### src/rtl/ip_header_tx_if.sv
// ----------------------------------------------------------------------------
// ip_header_tx_if
// Purpose : groups the request inputs and the byte-stream outputs of
//           ip_header_tx into one bundle.
// Signals : start          - one-cycle request to emit one IPv4 header
//           udp_len        - UDP length in bytes (UDP header plus payload)
//           ip_s_addr      - source IPv4 address
//           ip_d_addr      - destination IPv4 address
//           data_out       - header byte, MSB-first per field
//           data_valid     - data_out holds a valid byte
//           data_ready     - downstream accepts data_out this cycle
//           busy           - header generator is not idle
//           ip_header_done - one-cycle pulse after the last byte transfers
// Modports: slave  - the header generator
//           master - the requester / downstream sink
// ----------------------------------------------------------------------------
interface ip_header_tx_if;
    logic        start;
    logic [15:0] udp_len;
    logic [31:0] ip_s_addr;
    logic [31:0] ip_d_addr;
    logic [7:0]  data_out;
    logic        data_valid;
    logic        data_ready;
    logic        busy;
    logic        ip_header_done;

    modport slave (
        input  start, udp_len, ip_s_addr, ip_d_addr, data_ready,
        output data_out, data_valid, busy, ip_header_done
    );

    modport master (
        output start, udp_len, ip_s_addr, ip_d_addr, data_ready,
        input  data_out, data_valid, busy, ip_header_done
    );
endinterface

### src/rtl/ip_header_tx.sv
// ----------------------------------------------------------------------------
// ip_header_tx
// Purpose : builds a 20-byte IPv4 header (protocol UDP) and streams it out
//           one byte per accepted transfer. The header checksum is computed
//           serially: 10 cycles summing 16-bit words into a 20-bit
//           accumulator, then 2 end-around-carry folds.
// Params  : TTL     - time-to-live byte placed at header offset 8
//           ID_INIT - identification value after reset
// Ports   : aclk    - clock, rising edge
//           areset  - synchronous active-high reset
//           hdr     - ip_header_tx_if.slave (request inputs, byte stream out)
// ----------------------------------------------------------------------------
module ip_header_tx #(
    parameter logic [7:0]  TTL     = 8'hFF,
    parameter logic [15:0] ID_INIT = 16'h0000
) (
    input  logic          aclk,
    input  logic          areset,
    ip_header_tx_if.slave hdr
);

    typedef enum logic [1:0] {IDLE, CALC, FOLD, SEND} state_t;

    state_t      state_q;
    logic [4:0]  idx_q;        // CALC word index, FOLD step, SEND byte index
    logic [19:0] acc_q;
    logic [15:0] id_q;         // identification for the next header
    logic [15:0] hdr_id_q;     // identification of the header in progress
    logic [15:0] tot_len_q;
    logic [31:0] src_q;
    logic [31:0] dst_q;
    logic [7:0]  data_out_q;
    logic        data_valid_q;
    logic        busy_q;
    logic        done_q;

    logic [19:0] acc_add_d;
    logic [19:0] acc_fold_d;

    // Header word w (0..9) with the checksum word (5) taken as zero.
    function automatic logic [15:0] hdr_word(input logic [3:0] w);
        case (w)
            4'd0:    hdr_word = 16'h4500;
            4'd1:    hdr_word = tot_len_q;
            4'd2:    hdr_word = hdr_id_q;
            4'd4:    hdr_word = {TTL, 8'h11};
            4'd6:    hdr_word = src_q[31:16];
            4'd7:    hdr_word = src_q[15:0];
            4'd8:    hdr_word = dst_q[31:16];
            4'd9:    hdr_word = dst_q[15:0];
            default: hdr_word = 16'h0000;
        endcase
    endfunction

    // Header byte b (0..19); bytes 10/11 carry the folded, inverted sum.
    // Only valid in SEND, once acc_q holds its final folded value.
    function automatic logic [7:0] hdr_byte(input logic [4:0] b);
        logic [15:0] w;
        w = (b[4:1] == 4'd5) ? ~acc_q[15:0] : hdr_word(b[4:1]);
        hdr_byte = b[0] ? w[7:0] : w[15:8];
    endfunction

    assign acc_add_d  = acc_q + {4'h0, hdr_word(idx_q[3:0])};
    assign acc_fold_d = {4'h0, acc_q[15:0]} + {16'h0000, acc_q[19:16]};

    always_ff @(posedge aclk) begin
        if (areset) begin
            state_q      <= IDLE;
            idx_q        <= 5'd0;
            acc_q        <= 20'd0;
            id_q         <= ID_INIT;
            data_out_q   <= 8'h00;
            data_valid_q <= 1'b0;
            busy_q       <= 1'b0;
            done_q       <= 1'b0;
        end else begin
            done_q <= 1'b0;
            case (state_q)
                IDLE: begin
                    if (hdr.start) begin
                        // Snapshot everything the header depends on so later
                        // input changes cannot disturb it.
                        tot_len_q <= hdr.udp_len + 16'd20;
                        src_q     <= hdr.ip_s_addr;
                        dst_q     <= hdr.ip_d_addr;
                        hdr_id_q  <= id_q;
                        acc_q     <= 20'd0;
                        idx_q     <= 5'd0;
                        busy_q    <= 1'b1;
                        state_q   <= CALC;
                    end
                end
                CALC: begin
                    acc_q <= acc_add_d;
                    if (idx_q == 5'd9) begin
                        idx_q   <= 5'd0;
                        state_q <= FOLD;
                    end else begin
                        idx_q <= idx_q + 5'd1;
                    end
                end
                FOLD: begin
                    // Ten 16-bit words sum to at most 0x9FFF6, so two folds
                    // always leave the carry nibble at zero.
                    acc_q <= acc_fold_d;
                    if (idx_q == 5'd1) begin
                        idx_q        <= 5'd0;
                        state_q      <= SEND;
                        data_valid_q <= 1'b1;
                        data_out_q   <= hdr_byte(5'd0);
                    end else begin
                        idx_q <= idx_q + 5'd1;
                    end
                end
                SEND: begin
                    if (hdr.data_ready) begin
                        if (idx_q == 5'd19) begin
                            idx_q        <= 5'd0;
                            state_q      <= IDLE;
                            data_valid_q <= 1'b0;
                            data_out_q   <= 8'h00;
                            busy_q       <= 1'b0;
                            done_q       <= 1'b1;
                            id_q         <= id_q + 16'd1;
                        end else begin
                            idx_q      <= idx_q + 5'd1;
                            data_out_q <= hdr_byte(idx_q + 5'd1);
                        end
                    end
                end
                default: state_q <= IDLE;
            endcase
        end
    end

    assign hdr.data_out       = data_out_q;
    assign hdr.data_valid     = data_valid_q;
    assign hdr.busy           = busy_q;
    assign hdr.ip_header_done = done_q;

endmodule

### src/flat_wrapper.sv
// flat-port wrapper written by rule: the top's interface ports become plain ports
module ip_header_tx_flat 
#(
    parameter logic [7:0]  TTL     = 8'hFF,
    parameter logic [15:0] ID_INIT = 16'h0000
)
  (aclk, areset, hdr_start, hdr_udp_len, hdr_ip_s_addr, hdr_ip_d_addr, hdr_data_ready, hdr_data_out, hdr_data_valid, hdr_busy, hdr_ip_header_done);
  ip_header_tx_if hdr_i ();
  input  logic aclk;
  input  logic areset;
  input wire logic [$bits(hdr_i.start)-1:0] hdr_start;
  input wire logic [$bits(hdr_i.udp_len)-1:0] hdr_udp_len;
  input wire logic [$bits(hdr_i.ip_s_addr)-1:0] hdr_ip_s_addr;
  input wire logic [$bits(hdr_i.ip_d_addr)-1:0] hdr_ip_d_addr;
  input wire logic [$bits(hdr_i.data_ready)-1:0] hdr_data_ready;
  output wire logic [$bits(hdr_i.data_out)-1:0] hdr_data_out;
  output wire logic [$bits(hdr_i.data_valid)-1:0] hdr_data_valid;
  output wire logic [$bits(hdr_i.busy)-1:0] hdr_busy;
  output wire logic [$bits(hdr_i.ip_header_done)-1:0] hdr_ip_header_done;
  assign hdr_i.start = hdr_start;
  assign hdr_i.udp_len = hdr_udp_len;
  assign hdr_i.ip_s_addr = hdr_ip_s_addr;
  assign hdr_i.ip_d_addr = hdr_ip_d_addr;
  assign hdr_i.data_ready = hdr_data_ready;
  assign hdr_data_out = hdr_i.data_out;
  assign hdr_data_valid = hdr_i.data_valid;
  assign hdr_busy = hdr_i.busy;
  assign hdr_ip_header_done = hdr_i.ip_header_done;
  ip_header_tx #(.TTL(TTL), .ID_INIT(ID_INIT)) u_core (.aclk(aclk), .areset(areset), .hdr(hdr_i));
endmodule
### config.mk
export PLATFORM = ihp-sg13g2
export DESIGN_NAME = ip_header_tx_flat
export DESIGN_NICKNAME = d
export VERILOG_FILES = /design/src/rtl/ip_header_tx_if.sv /design/src/rtl/ip_header_tx.sv /design/src/flat_wrapper.sv
export SDC_FILE = /design/constraint.sdc
export NUM_CORES = 1
export LEC_CHECK = 0
export BUFFER_PORTS_ARGS = -buffer_cell sg13g2_buf_2
export CORE_ASPECT_RATIO = 1.1
export CORE_MARGIN = 17
export CORE_UTILIZATION = 55
export DETAILED_ROUTE_END_ITERATION = 10
export GPL_ROUTABILITY_DRIVEN = 1
export PLACE_DENSITY = 0.83
export SKIP_LAST_GASP = 1
export SLEW_MARGIN = 20
export SYNTH_ARGS = -nofsm -noshare
export SYNTH_HDL_FRONTEND = slang
export SYNTH_SLANG_ARGS = --single-unit
export TNS_END_PERCENT = 20
### constraint.sdc
create_clock -name aclk -period 2.49 [get_ports aclk]
set_input_delay 0.1245 -clock aclk [delete_from_list [all_inputs] [get_ports aclk]]
set_output_delay 0.1245 -clock aclk [all_outputs]
set_load 0.01 [all_outputs]
==> metrics.yaml, run 1 <==
routing:
  ant_nets: 0
  wirelength_mm: 46.8
  num_vias: 9939
  drt_iter0_markers: 1078
  drt_pass1_iterations: 5
  drt-vias-per-instance: 6.74
  routedWlPerCell_um: 31.8
  drc: 0
timing:
  fin_crit_sh: 0.993
  rsz0062_at_grt: "true"
  finalSetupTns_ps: 0
  hold_violations: 0
  period_needed_ps: 2470
  skew_ps: 32.1
  max_freq_ghz: 0.404
  drv_fanout: 1
  worst_pin_slew_ps: 499
  drv_slew: 0
  slew_headroom: 0.801
  setup_viol: 0
finish:
  multiInputGateArea_um2: 8690
  final_cell_mix: "tiehi, dfrbpq_1, buf_1, buf_2, mux2_1"
  register_area_um2: 7350
  fin_nets: 1551
  stdcell_count: 1475
  layout-drive-gt1-share: 0.118
  antenna_cells: 0
  area_delta_synth_final_pct: 27.7
  layout_commonest_cell: "tiehi"
  nFillCells: 1257
synth:
  syn_inst: 1075
  ys_top_cells_by_area: "dfrbpq_1, mux2_1, nor2_1"
  ys_seq_area_frac: 0.429
  ys_types: 37
  ys_ff_latch: 150
  syn_area_per_cell_um2: 16.0
  synthFlopType: "dfrbpq_1"
  synth_top_area_frac: 0.429
  yosysTopAreaCell: "dfrbpq_1"
  yosys_warnings: 1
  syn_area_um2: 17100
worst_hold_path:
  hold-path-endpoint: "u_core.acc_q[19]$_SDFFE_PP0P_"
  holdCritStartpoint: "hdr_start"
  holdCritPathClass: "in -> reg"
  min_path_cells: 3
setup_path:
  r2r-end: "u_core.acc_q[9]$_SDFFE_PP0P_"
  critical_path_class: "reg -> reg"
  end_kind: "flop"
  reg2reg_slack_ps: 20
  crit_family: "simple AND/OR/NAND/NOR gates"
  critical_path.startpoint: "u_core.idx_q[0]$_SDFFE_PP0P_"
  critPathMaxFanout: 7
  crit_top_cell: "buf_1"
  worst-r2r-cell-count: 15
  cp_slowest_stage_delay_ps: 260
  path_buf_inv: 3
  crit_chain: "buf_1 > buf_1 > nor2b_1 > nand3_1 > nand4_1 > nand3_1 > buf_1 > a21oi_2 > o21ai_1 > a221oi_1 > nor4_2 > nor3_1 > a221oi_1 > mux2_1 > o21ai_1"
  worstPathArrival_ps: 2730
  crit_path_top_delay_cell: "dfrbpq_1"
  cp-start-kind: "flop"
  cp.required_ps: 2750
  timing.rr.start: "u_core.idx_q[0]$_SDFFE_PP0P_"
global_route:
  grt_pass1_wl_mm: 69.5
  first_global_vias: 9410
  antenna_found_initial: 0
  grt_max_degree: 17
  grt-ovfl-total: 0
  grtUsageTotal: 0.140
cts:
  root_buffer: "buf_8"
  clk_path_buf_depth: 3
  htreeDepth: 5
  cts_tree: "built"
  clk_pin_slew_ps: 30
  cts_buffers: 49
  clk_latency_ps: 390
  cts.sinks: 150
place:
  dp_cells: 1323
  gp_congestion: 0.572
  post-dp-hpwl_mm: 30.9
  port_buffers: 94
power:
  p_leak_nw: 719
  vdd_drop_max_mv: 15.0
  p_per_area_nw_per_um2: 460
floorplan:
  n_tap_cell: 0
  die_y_um: 219
  fp.coreArea_um2: 30500
  initial_core_util: 0.563
  ioPinCount: 95
  die_w_um: 202
  dieArea_um2: 44400
  core.rowCount: 48
status:
  violations: "max-fanout violations"
  status: "finished, violations left"
run:
  max_cap_viol_count: 0
==> worst reg2reg max path, stage by stage, from the launching register on <==
cell and delay [ps]:
dfrbpq_1 260, buf_1 140, buf_1 150, nor2b_1 120
nand3_1 70, nand4_1 220, nand3_1 130, buf_1 110
a21oi_2 80, o21ai_1 160, a221oi_1 150, nor4_2 200
nor3_1 120, a221oi_1 200, mux2_1 200, o21ai_1 40
==> per-stage QoR <==
stage	power [mW]	hold WS [ps]	worst slack (ps)	instance area [µm²]	util
finish	10.1	58.7	17.7	21900	0.719
global route	10.4	64.0	-47.0	21900	0.719
CTS	9.82	12.3	93.2	21700	0.714
detailed placement	6.97	292	103	18900	0.621
global placement	6.90	284	157	18900	0.621
floorplan	6.31	206	399	18200	-
==> state kept, by name, summed over array words and instances (netlist names) <==
name and flops:
u_core.dst_q 32, u_core.src_q 32, u_core.acc_q 20, u_core.hdr_id_q 16, u_core.id_q 16, u_core.tot_len_q 16, u_core.hdr.data_out 8, u_core.idx_q 5
u_core.state_q 2, u_core.hdr.busy 1, u_core.hdr.data_valid 1, u_core.hdr.ip_header_done 1
==> metal layers <==
metal	global-route usage	up-vias	wire, µm
Metal5	0	-	326
Metal3	0.188	760	17800
Metal1	-	4570	-
Metal4	0.0353	51	6320
Metal2	0.363	4558	22400
==> worst max-delay path by stage <==
stage / cells after the start / endpoint / slack [ps]
after global routing: 15 / u_core.acc_q[9]$_SDFFE_PP0P_ / -50
after global placement: 14 / u_core.acc_q[19]$_SDFFE_PP0P_ / 160
after CTS: 14 / u_core.acc_q[19]$_SDFFE_PP0P_ / 90
after detailed placement: 14 / u_core.acc_q[19]$_SDFFE_PP0P_ / 100
after floorplan: 15 / u_core.acc_q[18]$_SDFFE_PP0P_ / 400
final: 15 / u_core.acc_q[9]$_SDFFE_PP0P_ / 20
==> final cells by class <==
class,instances,area share
Timing Repair Buffer,290,0.138
Inverter,34,0.00845
Clock buffer,49,0.0687
Sequential cell,150,0.336
Multi-Input combinational cell,792,0.397
Clock inverter,10,0.00248
Tie cell,150,0.0497
==> repair_timing <==
action                                  CTS  global route
hold buffers                             78             0
endpoints found under the setup margin    0            10
endpoints found under the hold margin    78             0
setup buffers                             0            15
resized for setup                         0             9
==> Yosys cell counts (2+ instances only) <==
cell        n
a21o_1     23
a21oi_1    74
a21oi_2     2
a221oi_1   45
a22oi_1    42
and2_1     18
and3_1      6
and4_1      5
buf_1      73
buf_2      10
buf_4       7
buf_8       7
dfrbpq_1  150
inv_1      34
mux2_1    101
nand2_1    87
nand2_2     2
nand2b_1   18
nand3_1    53
nand3b_1   14
nand4_1    20
nor2_1     95
nor2_2      6
nor2b_1    26
nor3_1     20
nor3_2      2
nor4_1      5
nor4_2      2
o21ai_1    59
or2_1      12
or3_1       4
or4_1       2
xnor2_1    31
xor2_1     17
==> power breakdown <==
group | internal [mW] | switching, mW | total [mW]
combinational | 1.12 | 1.33 | 2.45
sequential | 4.26 | 0.557 | 4.82
clock | 1.92 | 0.881 | 2.80
total | 7.30 | 2.77 | 10.1
==> kinds of logic after synthesis <==
kind of cell | count (synthesis) | share of synthesized area
AND/OR/NAND/NOR | 398 | 0.205
other | 1 | 0.000423
AO/OA/AOI/OAI | 245 | 0.154
buffers and inverters | 132 | 0.0652
multiplexers | 101 | 0.107
flip-flops | 150 | 0.429
XOR/XNOR | 48 | 0.0406
No activity file was read; power rests on OpenSTA's default activity.
==> run 2, diff against run 1 <==
Settings changed: CORE_MARGIN 17 to 20, RECOVER_POWER set to 25.
==> run 2 against run 1 <==
The flow still finishes with violations (max-fanout violations). Count of clock-buffer cells in the layout unchanged. Via count increased by 0.61%. Die area grew 5.8%. Sequential cell count stayed put. Total power increased by 0.25%. Cell area up 0.22%. Clock skew decreased by 22 ps. Sequential power is essentially flat. Sequential share of layout area fell by 0.066 points. First-iteration DRC count fell by 10%. Cell count is 0.20% higher. Critical path depth stayed put.
==> metrics.yaml, run 2 (synthesized netlist as in run 1, its figures left out) <==
finish:
  stdcell_count: 1478  # +0.20%
  antenna_cells: 0  # unchanged
  multiInputGateArea_um2: 8690  # about the same
  fin_nets: 1554  # +0.19%
  layout_commonest_cell: "tiehi"
  register_area_um2: 7350  # about the same
  nFillCells: 1269  # +0.95%
  final_cell_mix: "tiehi, dfrbpq_1, buf_1, mux2_1"
  area_delta_synth_final_pct: 28.0
  layout-drive-gt1-share: 0.118  # -0.000239
  top_regs: "u_core.dst_q: 32 flops, u_core.src_q: 32 flops, u_core.acc_q: 20 flops"
timing:
  hold_violations: 0  # unchanged
  slew_headroom: 0.776  # -0.0244
  period_needed_ps: 2370  # -103 ps
  rsz0062_at_grt: "true"
  worst_pin_slew_ps: 561  # +61.3 ps
  drv_slew: 0  # unchanged
  setup_viol: 0  # unchanged
  hold_ws_ps: 29.5  # -29.2 ps
  drv_fanout: 1  # unchanged
  skew_ps: 10.1  # -22.0 ps
  fin_crit_sh: 0.952  # -0.0412
  max_freq_ghz: 0.422  # +4.3%
floorplan:
  initial_core_util: 0.563  # unchanged
  ioPinCount: 95  # unchanged
  core.rowCount: 48  # unchanged
  dieArea_um2: 46900  # +5.8%
  die_w_um: 208  # +3.0%
  die_y_um: 225  # +2.7%
  fp.coreArea_um2: 30500  # unchanged
  n_tap_cell: 0  # unchanged
place:
  port_buffers: 94  # unchanged
  post-dp-hpwl_mm: 31.7  # +2.7%
  gp_congestion: 0.559  # -2.3%
  dp_cells: 1323  # unchanged
global_route:
  grt_pass1_wl_mm: 68.5  # -1.5%
  grtUsageTotal: 0.131  # -0.00944
  grt-ovfl-total: 0  # unchanged
  antenna_found_initial: 0  # unchanged
  first_global_vias: 9272  # -1.5%
  grt_max_degree: 17  # unchanged
setup_path:
  path_buf_inv: 3  # unchanged
  cp.depth: 15  # unchanged
  crit_family: "simple AND/OR/NAND/NOR gates"
  critical_path.startpoint: "u_core.idx_q[1]$_SDFFE_PP0P_"
  end_kind: "flop"
  cp-start-kind: "flop"
  cp_slowest_stage_delay_ps: 230  # -30 ps
  critPathMaxFanout: 8  # +1
  timing.rr.start: "u_core.idx_q[1]$_SDFFE_PP0P_"
  crit_chain: "buf_2 > buf_2 > buf_1 > nor2b_1 > a22oi_1 > nor2_1 > or4_1 > nand4_1 > nand2b_1 > a22oi_1 > and2_1 > a221oi_1 > nor3_2 > nand3_1 > a221oi_1"
  cp.required_ps: 2730  # -20 ps
  worstPathArrival_ps: 2610  # -120 ps
  crit_path_top_delay_cell: "dfrbpq_1"
  reg2reg_slack_ps: 120  # +100 ps
  critical_path_class: "reg -> reg"
  worst-r2r-cell-count: 15  # unchanged
run:
  max_cap_viol_count: 0  # unchanged
power:
  p_leak_nw: 716  # -0.51%
  p_per_area_nw_per_um2: 460  # about the same
  vdd_drop_max_mv: 8.61  # -43%
routing:
  drt-vias-per-instance: 6.77  # +0.41%
  wirelength_mm: 46.2  # -1.3%
  drt_iter0_markers: 965  # -10%
  routedWlPerCell_um: 31.3  # -1.5%
  drt_pass1_iterations: 4  # -1
  ant_nets: 0  # unchanged
  drc: 0  # unchanged
  num_vias: 10000  # +0.61%
cts:
  htreeDepth: 5  # unchanged
  root_buffer: "buf_8"
  clk_pin_slew_ps: 30  # about the same
  clk_latency_ps: 380  # about the same
  cts.sinks: 150  # unchanged
  clk_path_buf_depth: 3  # unchanged
  cts_tree: "built"
  cts_buffers: 49  # unchanged
status:
  violations: "max-fanout violations"
  status: "finished, violations left"
worst_hold_path:
  holdCritPathClass: "in -> reg"
  holdCritStartpoint: "hdr_udp_len[14]"
  min_path_cells: 3  # unchanged
-- run 2: changes by cell type in the layout (fill, tap and decap cells not counted), moves of 2 or more --
| cell | change |
|---|---|
| a21oi_2 | -2 |
| a21oi_1 | +2 |
| nor2b_1 | -4 |
| buf_4 | +4 |
| buf_2 | -8 |
| buf_1 | +7 |
| nor2b_2 | +4 |
-- run 2: repair_timing --
item	CTS	global route
setup buffers	0	19
hold endpoints to repair	77	1
gates resized for setup	0	15
hold buffers	76	1
endpoints found under the setup margin	0	11
-- run 2: cell type report --
type                       count  share of cell area
sequential                   150               0.335
clock inverter                10             0.00248
clock buffer                  49              0.0685
timing repair buffer         293               0.140
inverter                      34             0.00843
tie                          150              0.0496
multi-input combinational    792               0.396
-- run 2: power by group --
group,internal [mW],switching [mW]
clock,1.92,0.878
sequential,4.27,0.549
combinational,1.16,1.33
-- run 2: path summary, 6_finish.rpt --
kind	to
max reg2reg	u_core.acc_q[19]$_SDFFE_PP0P_
min	u_core.tot_len_q[14]$_DFFE_PP_
max	u_core.acc_q[19]$_SDFFE_PP0P_
min reg2reg	u_core.hdr.data_out[7]$_SDFFE_PP0P_
-- run 2: stage by stage --
step | TNS, ps | utilization | total power, mW | instance area (µm²) | setup slack (ps)
after floorplan | 0 | - | 6.31 | 18200 | 399
after global placement | 0 | 0.622 | 6.93 | 18900 | 180
after detailed placement | 0 | 0.622 | 7.00 | 18900 | 89.8
after CTS | 0 | 0.713 | 9.85 | 21700 | 72.2
after global routing | -62.1 | 0.720 | 10.5 | 22000 | -50.5
final | 0 | 0.720 | 10.1 | 22000 | 120
-- run 2: layer usage --
| metal | wire [µm] | GRT usage | vias up |
|---|---|---|---|
| Metal5 | 264 | 0 | - |
| Metal4 | 6310 | 0.0253 | 42 |
| Metal2 | 22600 | 0.339 | 4543 |
| Metal1 | - | - | 4578 |
| Metal3 | 17000 | 0.176 | 837 |
-- run 2: worst reg2reg max path, stage by stage, from the launching register on --
cell	delay, ps
dfrbpq_1	230
buf_2	140
buf_2	140
buf_1	100
nor2b_1	80
a22oi_1	90
nor2_1	110
or4_1	150
nand4_1	180
nand2b_1	130
a22oi_1	160
and2_1	140
a221oi_1	110
nor3_2	190
nand3_1	130
a221oi_1	140
